File: config.mk
export PLATFORM = ihp-sg13g2
export DESIGN_NAME = vector_write_back_arbiter_flat
export DESIGN_NICKNAME = d
export VERILOG_FILES = /design/src/rtl/vector_write_back_arbiter_if.sv /design/src/rtl/vector_write_back_arbiter.sv /design/src/flat_wrapper.sv
export SDC_FILE = /design/constraint.sdc
export NUM_CORES = 1
export LEC_CHECK = 0
export BUFFER_PORTS_ARGS = -buffer_cell sg13g2_buf_2
export CELL_PAD_IN_SITES_DETAIL_PLACEMENT = 0
export CELL_PAD_IN_SITES_GLOBAL_PLACEMENT = 1
export CORE_MARGIN = 18
export CORE_UTILIZATION = 51
export DETAILED_ROUTE_END_ITERATION = 16
export GPL_TIMING_DRIVEN = 0
export PLACE_DENSITY_LB_ADDON = 0.1
export REMOVE_ABC_BUFFERS = 1
export SYNTH_ARGS = -nofsm -noshare
export SYNTH_HDL_FRONTEND = slang
export SYNTH_SLANG_ARGS = --single-unit
File: constraint.sdc
create_clock -name clock -period 2.2 [get_ports clock]
set_clock_uncertainty 0.2 [all_clocks]
set_input_delay 0.11 -clock clock [delete_from_list [all_inputs] [get_ports clock]]
set_output_delay 0.11 -clock clock [all_outputs]
set_load 0.05 [all_outputs]
File: src/rtl/vector_write_back_arbiter_if.sv
// Packet type shared by the write-back arbiter and its functional-unit / register-read ports.
// The interface bundles the per-source result handshakes and the single write-back output.
package vector_write_back_arbiter_pkg;
   localparam int TAG_LENGTH  = 6;
   localparam int DATA_LENGTH = 64;

   typedef struct packed {
      logic [TAG_LENGTH-1:0]  tag;
      logic [DATA_LENGTH-1:0] data;
   } data_packet_t;
endpackage

interface vector_write_back_arbiter_if #(
   parameter int NUM_SOURCES = 3
);
   import vector_write_back_arbiter_pkg::*;

   logic [NUM_SOURCES-1:0] fu_valid;
   data_packet_t           fu_packet [NUM_SOURCES];
   logic [NUM_SOURCES-1:0] fu_ready;
   logic                   write_back_request;
   data_packet_t           write_back_packet;
   logic                   idle;

   modport master (
      output fu_valid, fu_packet,
      input  fu_ready, write_back_request, write_back_packet, idle
   );

   modport slave (
      input  fu_valid, fu_packet,
      output fu_ready, write_back_request, write_back_packet, idle
   );
endinterface

File: src/rtl/vector_write_back_arbiter.sv
// Per-source result FIFOs drained one packet per cycle toward register read, round-robin.
// A packet always spends at least one cycle in its FIFO; there is no bypass to the output.
module vector_write_back_arbiter
   import vector_write_back_arbiter_pkg::*;
#(
   parameter int NUM_SOURCES = 3,
   parameter int FIFO_DEPTH  = 4
) (
   input  logic                      clock,
   input  logic                      reset_n,
   vector_write_back_arbiter_if.slave bus
);
   localparam int PTR_W = $clog2(FIFO_DEPTH);
   localparam int CNT_W = PTR_W + 1;
   localparam int SRC_W = $clog2(NUM_SOURCES);
   localparam logic [CNT_W-1:0] FULL_COUNT = CNT_W'(FIFO_DEPTH);

   data_packet_t           mem_r    [NUM_SOURCES][FIFO_DEPTH];
   logic [PTR_W-1:0]       rd_ptr_r [NUM_SOURCES];
   logic [PTR_W-1:0]       wr_ptr_r [NUM_SOURCES];
   logic [CNT_W-1:0]       count_r  [NUM_SOURCES];
   logic [SRC_W-1:0]       rr_ptr_r;
   logic                   wb_request_r;
   data_packet_t           wb_packet_r;

   logic [NUM_SOURCES-1:0] ready_s;
   logic [NUM_SOURCES-1:0] push_s;
   logic [NUM_SOURCES-1:0] pop_s;
   logic [NUM_SOURCES-1:0] nonempty_s;
   logic [SRC_W-1:0]       grant_s;
   logic                   grant_valid_s;
   logic                   idle_s;

   function automatic logic [SRC_W-1:0] wrap_index(input logic [SRC_W-1:0] base, input int offset);
      int sum;
      sum = int'(base) + offset;
      sum = (sum >= NUM_SOURCES) ? (sum - NUM_SOURCES) : sum;
      return SRC_W'(sum);
   endfunction

   // Per-source status; a full FIFO stays not-ready even when it is popped this cycle
   always_comb begin
      ready_s    = '0;
      nonempty_s = '0;
      push_s     = '0;
      for (int i = 0; i < NUM_SOURCES; i++) begin
         ready_s[i]    = (count_r[i] != FULL_COUNT);
         nonempty_s[i] = (count_r[i] != '0);
         push_s[i]     = bus.fu_valid[i] & ready_s[i];
      end
   end

   // Round-robin grant: scanning offsets downward lets the nearest non-empty source win
   always_comb begin
      grant_s       = '0;
      grant_valid_s = 1'b0;
      for (int off = NUM_SOURCES - 1; off >= 0; off--) begin
         grant_s       = nonempty_s[wrap_index(rr_ptr_r, off)] ? wrap_index(rr_ptr_r, off) : grant_s;
         grant_valid_s = grant_valid_s | nonempty_s[wrap_index(rr_ptr_r, off)];
      end
      pop_s          = '0;
      pop_s[grant_s] = grant_valid_s;
   end

   // Idle only when nothing is queued and nothing is being presented downstream
   always_comb begin
      idle_s = (nonempty_s == '0) && !wb_request_r;
   end

   // FIFO bookkeeping, round-robin pointer and registered write-back output
   always_ff @(posedge clock) begin
      if (!reset_n) begin
         for (int i = 0; i < NUM_SOURCES; i++) begin
            rd_ptr_r[i] <= '0;
            wr_ptr_r[i] <= '0;
            count_r[i]  <= '0;
         end
         rr_ptr_r     <= '0;
         wb_request_r <= 1'b0;
         wb_packet_r  <= '0;
      end else begin
         for (int i = 0; i < NUM_SOURCES; i++) begin
            count_r[i]  <= count_r[i] + CNT_W'(push_s[i]) - CNT_W'(pop_s[i]);
            wr_ptr_r[i] <= wr_ptr_r[i] + PTR_W'(push_s[i]);
            rd_ptr_r[i] <= rd_ptr_r[i] + PTR_W'(pop_s[i]);
         end
         if (grant_valid_s) begin
            wb_request_r <= 1'b1;
            wb_packet_r  <= mem_r[grant_s][rd_ptr_r[grant_s]];
            rr_ptr_r     <= wrap_index(grant_s, 1);
         end else begin
            wb_request_r <= 1'b0;
         end
      end
   end

   // Payload storage carries no reset; occupancy is tracked solely by the counts
   always_ff @(posedge clock) begin
      for (int i = 0; i < NUM_SOURCES; i++) begin
         if (push_s[i]) begin
            mem_r[i][wr_ptr_r[i]] <= bus.fu_packet[i];
         end
      end
   end

   assign bus.fu_ready           = ready_s;
   assign bus.idle               = idle_s;
   assign bus.write_back_request = wb_request_r;
   assign bus.write_back_packet  = wb_packet_r;
endmodule

File: src/flat_wrapper.sv
// flat-port wrapper written by rule: the top's interface ports become plain ports
module vector_write_back_arbiter_flat import vector_write_back_arbiter_pkg::*;
#(
   parameter int NUM_SOURCES = 3,
   parameter int FIFO_DEPTH  = 4
)
  (clock, reset_n, bus_fu_valid, bus_fu_packet, bus_fu_ready, bus_write_back_request, bus_write_back_packet, bus_idle);
  vector_write_back_arbiter_if #(.NUM_SOURCES(NUM_SOURCES)) bus_i ();
  input  logic clock;
  input  logic reset_n;
  input wire logic [$bits(bus_i.fu_valid)-1:0] bus_fu_valid;
  input wire logic [$bits(bus_i.fu_packet)-1:0] bus_fu_packet;
  output wire logic [$bits(bus_i.fu_ready)-1:0] bus_fu_ready;
  output wire logic [$bits(bus_i.write_back_request)-1:0] bus_write_back_request;
  output wire logic [$bits(bus_i.write_back_packet)-1:0] bus_write_back_packet;
  output wire logic [$bits(bus_i.idle)-1:0] bus_idle;
  assign bus_i.fu_valid = bus_fu_valid;
  assign bus_i.fu_packet = {>>{bus_fu_packet}};
  assign bus_fu_ready = bus_i.fu_ready;
  assign bus_write_back_request = bus_i.write_back_request;
  assign bus_write_back_packet = bus_i.write_back_packet;
  assign bus_idle = bus_i.idle;
  vector_write_back_arbiter #(.NUM_SOURCES(NUM_SOURCES), .FIFO_DEPTH(FIFO_DEPTH)) u_core (.clock(clock), .reset_n(reset_n), .bus(bus_i));
endmodule
==> results of run 1 <==
==> layout by cell type, fill, tap and decap left out, types with 63 or more instances in the layout <==
| master | n |
|---|---|
| tiehi | 934 |
| dfrbpq_1 | 923 |
| mux2_1 | 899 |
| buf_2 | 436 |
| nand2_1 | 295 |
| buf_16 | 237 |
| dlygate4sd3_1 | 230 |
| buf_1 | 216 |
| a22oi_1 | 175 |
| o21ai_1 | 163 |
| a221oi_1 | 123 |
| a21oi_1 | 97 |
| nand3_1 | 92 |
| buf_4 | 75 |
| buf_8 | 63 |
==> synthesized netlist by cell type, types with 12 or more instances <==
cell type / number
dfrbpq_1: 934
mux2_1: 899
nand2_1: 306
a22oi_1: 175
o21ai_1: 163
buf_1: 150
a221oi_1: 123
a21oi_1: 114
nand3_1: 92
buf_2: 82
inv_1: 54
nor2_1: 53
buf_8: 37
a21o_1: 35
nor3_1: 35
buf_4: 34
and3_1: 23
nand2b_1: 17
xnor2_1: 16
and2_1: 12
nand4_1: 12
==> layout make-up <==
type,count,share of cell area (%)
clock inverter,1,0.00697
tie,934,6.51
multi-input combinational,2121,27.6
timing repair buffer,1080,14.0
clock buffer,177,7.71
inverter,54,0.282
sequential,934,43.9
==> logic make-up after synthesis <==
group | after synthesis | synth area share, %
AOI/OAI and AO/OA | 611 | 8.54
xor gates and xnor gates | 18 | 0.335
buffers and inverters | 362 | 4.77
DFF | 934 | 58.7
muxes | 909 | 21.4
other | 1 | 0.00931
and+or+nand+nor | 583 | 6.25
==> path summary, 6_finish.rpt <==
path	to	slack [ns]	from	cells after the start
min reg2reg	u_core.bus.write_back_packet[66]	0.08	u_core.bus.write_back_packet[66]	2
max	u_core.bus.write_back_packet[61]	-0.32	u_core.count_r[0][6]	17
min	u_core.mem_r[1][211]	0.08	bus_fu_packet[71]	4
max reg2reg	u_core.bus.write_back_packet[61]	-0.32	u_core.count_r[0][6]	17
==> state kept, by name (all words and copies together), names as in the netlist <==
| register | cells |
|---|---|
| u_core.bus.write_back_packet | 70 |
| u_core.bus.write_back_request | 1 |
| u_core.count_r | 9 |
| u_core.mem_r | 840 |
| u_core.rd_ptr_r | 6 |
| u_core.rr_ptr_r | 2 |
| u_core.wr_ptr_r | 6 |
==> report_power, final <==
group	internal (mW)	total, mW	switching, mW
clock network	11.7	17.3	5.58
logic	14.8	29.5	14.7
registers	32.7	35.2	2.44
total	59.3	82.0	22.7
==> metal layers <==
layer | routed length, um | share of wire, % | global-route usage [%] | up-vias
Metal2 | 99500 | 49 | 32.1 | 15478
Metal3 | 94800 | 47 | 23.9 | 980
Metal1 | - | - | - | 15981
Metal5 | 60 | 0.030 | 0 | -
Metal4 | 8090 | 4.0 | 0.736 | 15
==> worst register-to-register path, stage delays in order (launching register included) <==
cell and delay (ns):
dfrbpq_2 0.19, or3_1 0.19, buf_2 0.10, a221oi_1 0.22, buf_4 0.18, buf_16 0.07, o21ai_1 0.11, buf_8 0.14
nand2_2 0.05, buf_8 0.10, buf_16 0.09, buf_16 0.07, buf_16 0.08, buf_16 0.07, mux2_1 0.15, a221oi_1 0.19
nor3_2 0.08, a21o_1 0.12
==> per-stage QoR <==
stage	setup WS (ns)	instances	util, %	setup TNS (ns)
finish	-0.320	5301	68.5	-15.47
global route	-0.407	5301	68.5	-22.87
CTS	-0.279	5250	67.6	-12.91
detailed placement	-2.20	4734	57.1	-258.94
global placement	-24.85	4332	55.2	-6024.95
floorplan	-9.78	4043	-	-2101.79
==> what timing repair did <==
action                                  4_1_cts  5_1_grt
setup buffers                               125       70
endpoints found under the hold margin       861        1
endpoints found under the setup margin      570      366
resized for setup                           581      165
pin swaps                                   153       89
cloned                                        0        0
hold buffers                                229        1
==> results.py, run 1 <==
metrics = {
    "routing": {
        "vias": 32454,
        "wl_per_cell_um": 38.2,
        "routed_wl_um": 203000,
        "dr.pass1.iters": 5,
        "via_per_inst": 6.12,
        "drtIter0Drc": 2044,
        "drc": 0,
        "ant_nets": 0,
    },
    "power_and_ir_drop": {
        "leakage_nw": 3910,
        "power_density_mw_per_mm2": 787,
        "fin_total_pwr_mw": 82.0,
        "ir_drop_v": 0.0257,
    },
    "sta": {
        "slew_viol_final": 0,
        "grt_setup_unrepaired": "true",
        "finalSetupViolCount": 70,
        "drv_fanout": 1,
        "tightest_slew_ns": 0.409,
        "fin_crit_sh_pct": 115,
        "finalHoldViolCount": 0,
        "period_minus_slack_ns": 2.52,
        "hold_ws_ns": 0.0810,
        "slew_headroom_pct": 83.7,
        "worst_slack_ns": -0.320,
        "fmax_mhz": 397,
    },
    "die": {
        "core_sq_mm": 0.152,
        "initial_core_util_pct": 51.3,
        "dieArea_sq_mm": 0.182,
        "n_tap_cell": 0,
        "ios": 290,
        "die_h_um": 427,
        "std_cell_rows": 103,
        "die_w_um": 427,
    },
    "cts": {
        "clock_sinks": 934,
        "ctsRootBufferMaster": "buf_16",
        "numCtsBuffers": 166,
        "clk_pin_slew_ns": 0.02,
        "cts_max_level": 5,
        "clockBufferDepth": 4,
        "cts_tree": "built",
        "clk_latency_ns": 0.41,
    },
    "synth": {
        "yosys_warnings": 5,
        "synthFlopType": "dfrbpq_1",
        "yosys.area.top_type_share_pct": 58.7,
        "avgSynthCellArea_sq_um": 22.8,
        "ys_types": 37,
        "syn_inst": 3418,
        "syn_area_sq_mm": 0.0780,
        "synth_area_leaders": "dfrbpq_1 (59%), mux2_1 (21%), nand2_1 (2.8%)",
        "synth-seq-cells": 934,
        "yosys.area.top_type": "dfrbpq_1",
        "synth_seq_area_share_pct": 58.7,
    },
    "worst_setup_path": {
        "critical_path.slowest_cell": "a221oi_1",
        "cp.required_ns": 2.29,
        "path_delay_family": "buffers and inverters",
        "crit_top_cell": "buf_16",
        "crit_path_end_kind": "flip-flop",
        "slowest_delay_ns": 0.22,
        "worst-path-max-fanout": 6,
        "cp-start-kind": "flip-flop",
        "critical_path.cell_chain": "or3_1 > buf_2 > a221oi_1 > buf_4 > buf_16 > o21ai_1 > buf_8 > nand2_2 > buf_8 > buf_16 > buf_16 > buf_16 > buf_16 > mux2_1 > a221oi_1 > nor3_2 > a21o_1",
        "worstPathArrival_ns": 2.61,
        "worst-path-buf-inv": 9,
        "path_class": "flip-flop to flip-flop",
    },
    "flow_run": {
        "drv_cap": 0,
    },
    "global_route": {
        "grt.overflow.total": 0,
        "grt_start_max_net_pins": 17,
        "grt_pass1_wl_um": 285000,
        "grt_pass1_vias": 33332,
        "antenna_found_initial": 1,
        "grt.total_usage_pct": 14.0,
    },
    "layout": {
        "drive_gt1_share_pct": 16.8,
        "antenna_cells": 0,
        "fill_cells": 6653,
        "stdcell_area_sq_mm": 0.104,
        "multiInputGateArea_sq_mm": 0.0287,
        "seqCellArea_sq_mm": 0.0458,
        "area_growth_pct": 33.6,
        "nets": 5506,
    },
    "placed_design": {
        "port_buffers": 289,
        "dp_hpwl_um": 145000,
        "gp_congestion": 0.488,
        "place_area_sq_mm": 0.0869,
    },
    "worst_hold_path": {
        "worstHoldPathType": "input port to flip-flop",
    },
    "run_status": {
        "violations": "fanout limit, setup timing",
        "status": "finished with violations",
    },
}
No activity file was read; power rests on OpenSTA's default activity.
==> run 2: changes to the inputs <==
Settings changed: CAP_MARGIN set to 20, CORE_ASPECT_RATIO set to 0.7.
==> results.py, run 2 (same netlist as run 1, synthesis figures left out) <==
metrics = {
    "run_status": {
        "status": "finished with violations",
        "violations": "fanout limit, setup timing",
    },
    "sta": {
        "hold_ws_ns": 0.0816,
        "finalSetupViolCount": 70,
        "worst_slack_ns": -0.351,
        "fmax_mhz": 392,
        "slew_viol_final": 0,
        "finalHoldViolCount": 0,
        "period_minus_slack_ns": 2.55,
        "drv_fanout": 1,
        "fin_crit_sh_pct": 116,
        "tightest_slew_ns": 0.515,
        "slew_headroom_pct": 79.5,
        "grt_setup_unrepaired": "true",
    },
    "cts": {
        "ctsRootBufferMaster": "buf_16",
        "clock_sinks": 934,
        "clockBufferDepth": 4,
        "cts_tree": "built",
        "clk_pin_slew_ns": 0.02,
        "cts_max_level": 5,
        "clk_latency_ns": 0.41,
        "numCtsBuffers": 166,
    },
    "layout": {
        "area_growth_pct": 35.0,
        "instances_no_fill": 5324,
        "drive_gt1_share_pct": 17.3,
        "nets": 5529,
        "antenna_cells": 0,
        "largest_reg_flops": 840,
        "layout_commonest_cell": "tiehi",
        "final_core_util_pct": 69.3,
        "final_cell_mix": "tiehi (934), dfrbpq_1 (923), mux2_1 (899), buf_2 (434), nand2_1 (277)",
    },
    "routing": {
        "routed_wl_um": 205000,
        "wl_per_cell_um": 38.6,
        "vias": 32503,
        "dr_wl_metal3_um": 99400,
        "via_per_inst": 6.10,
        "ant_nets": 0,
        "drc": 0,
        "dr.pass1.iters": 5,
        "metal4_length_um": 7700,
        "wl_metal2_um": 98100,
        "drtIter0Drc": 1909,
    },
    "placed_design": {
        "gp_congestion": 0.490,
        "place_ws_ns": -3.11,
        "placed_cells": 4730,
        "dp_hpwl_um": 146000,
        "port_buffers": 289,
    },
    "global_route": {
        "grt.total_usage_pct": 14.1,
        "grt_pass1_vias": 33625,
        "grt_pass1_wl_um": 287000,
        "grt_start_max_net_pins": 17,
        "grt.overflow.total": 0,
        "antenna_found_initial": 0,
    },
    "flow_run": {
        "drv_cap": 0,
    },
    "die": {
        "n_tap_cell": 0,
        "die_h_um": 363,
        "ios": 290,
        "dieArea_sq_mm": 0.183,
        "die_w_um": 503,
        "core_sq_mm": 0.152,
        "std_cell_rows": 86,
        "initial_core_util_pct": 51.4,
    },
    "worst_setup_path": {
        "cp-start-kind": "flip-flop",
        "rr_startpoint": "u_core.count_r[0][2]",
        "cp.required_ns": 2.29,
        "crit_path_end_kind": "flip-flop",
        "path_class": "flip-flop to flip-flop",
        "worstPathArrival_ns": 2.64,
        "worst-path-max-fanout": 8,
        "cp-startpoint": "u_core.count_r[0][2]",
    },
    "power_and_ir_drop": {
        "power_density_mw_per_mm2": 786,
        "ir_drop_v": 0.0258,
        "fin_total_pwr_mw": 82.7,
        "leakage_nw": 3880,
    },
    "worst_hold_path": {
        "worstHoldPathType": "input port to flip-flop",
        "hp-start": "bus_fu_packet[160]",
    },
}
[run 2: final timing paths]
kind / to / slack, ns / depth (start not counted)
min reg2reg: u_core.bus.write_back_packet[59] / 0.09 / 2
min: u_core.mem_r[0][90] / 0.08 / 4
max: u_core.bus.write_back_packet[12] / -0.35 / 17
max reg2reg: u_core.bus.write_back_packet[12] / -0.35 / 17
[run 2: layer usage]
layer / global-route usage, % / share of wire, %
Metal2: 31.1 / 48
Metal3: 25.1 / 48
Metal4: 0.452 / 3.7
Metal5: 0.00370 / 0.084
[run 2: what timing repair did]
action / 4_1_cts / 5_1_grt
pin swaps: 174 / 87
gates resized for setup: 615 / 154
endpoints found under the setup margin: 591 / 365
setup buffers: 119 / 50
gates cloned: 0 / 0
hold buffers: 263 / 3
endpoints found under the hold margin: 856 / 3
[run 2: worst max-delay path, stage by stage (launching register included)]
cell,delay (ns)
dfrbpq_2,0.19
or3_2,0.21
a221oi_1,0.19
buf_4,0.16
buf_16,0.07
a22oi_1,0.12
buf_8,0.14
buf_16,0.08
buf_16,0.07
nand2_2,0.05
buf_8,0.11
buf_16,0.10
buf_16,0.08
buf_16,0.07
mux2_1,0.15
a221oi_1,0.19
nor3_2,0.09
a21o_1,0.12
[run 2: where the power goes]
part	total [mW]	switching, mW	internal [mW]
clock network	17.3	5.59	11.7
logic	30.2	15.1	15.1
registers	35.2	2.47	32.7
[run 2: final cells by class]
| cell class | count | area, sq um |
|---|---|---|
| Clock buffer | 177 | 8030 |
| Inverter | 54 | 296 |
| Tie cell | 934 | 6780 |
| Fill cell | 6437 | 46600 |
| Multi-Input combinational cell | 2121 | 28900 |
| Sequential cell | 934 | 45800 |
| Clock inverter | 1 | 7.26 |
| Timing Repair Buffer | 1103 | 15500 |
[run 2: through the flow]
stage	TNS, ns	cell area [sq um]
global placement	-5915.39	83900
CTS	-15.96	104000
global route	-25.81	105000
floorplan	-2101.79	81300
finish	-17.26	105000
detailed placement	-301.32	86800
==> run 3: changes to the inputs <==
Settings changed: PLACE_DENSITY set to 0.89, PLACE_DENSITY_LB_ADDON 0.1 to not set, RECOVER_POWER set to 50, SLEW_MARGIN set to 10.
==> results.py, run 3 (same netlist as run 1, synthesis figures left out) <==
metrics = {
    "run_status": {
        "status": "finished with violations",
        "violations": "fanout limit, setup timing",
    },
    "placed_design": {
        "placed_cells": 4736,
        "place_ws_ns": -2.11,
        "dp_hpwl_um": 148000,
        "gp_congestion": 0.499,
        "place_area_sq_mm": 0.0869,
        "port_buffers": 289,
    },
    "cts": {
        "clk_latency_ns": 0.41,
        "numCtsBuffers": 166,
        "clockBufferDepth": 4,
        "ctsRootBufferMaster": "buf_16",
        "clk_pin_slew_ns": 0.02,
        "clock_sinks": 934,
        "cts_max_level": 5,
        "cts_tree": "built",
    },
    "sta": {
        "finalHoldViolCount": 0,
        "slew_headroom_pct": 80.6,
        "grt_setup_unrepaired": "true",
        "fmax_mhz": 387,
        "fin_crit_sh_pct": 117,
        "worst_slack_ns": -0.384,
        "period_minus_slack_ns": 2.58,
        "finalSetupViolCount": 406,
        "drv_fanout": 2,
        "slew_viol_final": 0,
        "tightest_slew_ns": 0.487,
        "hold_ws_ns": 0.0712,
        "tns_ns": -52.53,
    },
    "layout": {
        "layout_commonest_cell": "tiehi",
        "largest_reg_flops": 840,
        "nets": 5538,
        "stdcell_area_sq_mm": 0.105,
        "instances_no_fill": 5337,
        "area_growth_pct": 35.3,
        "fill_cells": 6217,
        "multiInputGateArea_sq_mm": 0.0288,
        "final_core_util_pct": 69.5,
        "final_cell_mix": "tiehi (934), dfrbpq_1 (926), mux2_1 (899), buf_2 (322), buf_1 (306)",
        "drive_gt1_share_pct": 15.8,
        "seqCellArea_sq_mm": 0.0458,
    },
    "global_route": {
        "grt_use_metal4_pct": 0.709,
        "grt.overflow.total": 0,
        "grt_pass1_wl_um": 293000,
        "grt_pass1_vias": 34098,
        "antenna_found_initial": 1,
        "grt.total_usage_pct": 14.3,
        "top_usage_layer": "Metal2",
        "use_metal3_pct": 24.7,
        "use_metal2_pct": 32.2,
        "grt_start_max_net_pins": 17,
    },
    "worst_setup_path": {
        "worst-path-max-fanout": 6,
        "rr_startpoint": "u_core.count_r[0][3]",
        "crit_path_end_kind": "flip-flop",
        "cp.required_ns": 2.29,
        "path_class": "flip-flop to flip-flop",
        "cp-start-kind": "flip-flop",
        "worstPathArrival_ns": 2.68,
        "cp-startpoint": "u_core.count_r[0][3]",
    },
    "power_and_ir_drop": {
        "ir_drop_v": 0.0378,
        "power_density_mw_per_mm2": 796,
        "fin_total_pwr_mw": 84.0,
        "leakage_nw": 3900,
    },
    "routing": {
        "routed_wl_um": 209000,
        "via_per_inst": 6.26,
        "drtIter0Drc": 2187,
        "vias": 33384,
        "wl_per_cell_um": 39.2,
        "ant_nets": 0,
        "drc": 0,
        "dr.pass1.iters": 5,
    },
    "die": {
        "std_cell_rows": 86,
        "initial_core_util_pct": 51.4,
        "core_sq_mm": 0.152,
        "dieArea_sq_mm": 0.183,
        "die_h_um": 363,
        "ios": 290,
        "die_w_um": 503,
        "n_tap_cell": 0,
    },
    "worst_hold_path": {
        "worstHoldPathType": "input port to flip-flop",
        "hp-start": "bus_fu_packet[138]",
    },
    "flow_run": {
        "drv_cap": 0,
    },
}
-- run 3: cell count changes in the layout (fill, tap and decap cells not counted), moves of 17 or more --
cell	change
nand2_2	-17
buf_8	+35
buf_4	+22
nand2_1	+17
buf_1	+97
dlygate4sd3_1	-32
buf_2	-112
-- run 3: worst max-delay path: stages (launching register included) --
cell and delay (ns):
dfrbpq_1 0.22, or3_1 0.18, a221oi_1 0.17, buf_4 0.16
buf_16 0.07, a22oi_1 0.09, buf_8 0.12, buf_16 0.08
buf_16 0.07, nand2_2 0.08, buf_8 0.11, buf_16 0.07
buf_1 0.08, buf_8 0.08, buf_16 0.06, mux2_1 0.16
a221oi_1 0.23, nor3_2 0.09, a21o_1 0.12
-- run 3: worst paths after layout --
check / endpoint / slack (ns) / cells after the start
worst max-delay path: u_core.bus.write_back_packet[35] / -0.38 / 18
worst min-delay path: u_core.mem_r[1][278] / 0.07 / 4
worst max register to register: u_core.bus.write_back_packet[35] / -0.38 / 18
worst min register to register: u_core.bus.write_back_packet[8] / 0.09 / 2
-- run 3: cell type report --
type / count / area share (%)
Antenna cell: 4 / 0.0206
Sequential cell: 934 / 43.4
Clock buffer: 177 / 7.61
Timing Repair Buffer: 1112 / 14.9
Inverter: 54 / 0.280
Tie cell: 934 / 6.43
Clock inverter: 1 / 0.00688
Multi-Input combinational cell: 2121 / 27.3
-- run 3: power breakdown --
part	internal, mW	switching (mW)
registers	32.7	2.55
logic	16.0	15.4
clock network	11.7	5.60
total	60.4	23.5
-- run 3: repair_timing --
item                       in CTS  in global routing
pin swaps                     183                101
setup buffers                 141                 69
hold buffers                  227                  7
hold endpoints to repair      855                 15
setup endpoints to repair     603                429
resized for setup             699                148
-- run 3: layer usage --
layer | part of all wire [%] | wire length [um]
Metal5 | 0.27 | 567
Metal4 | 5.4 | 11200
Metal3 | 47 | 98700
Metal2 | 47 | 99000
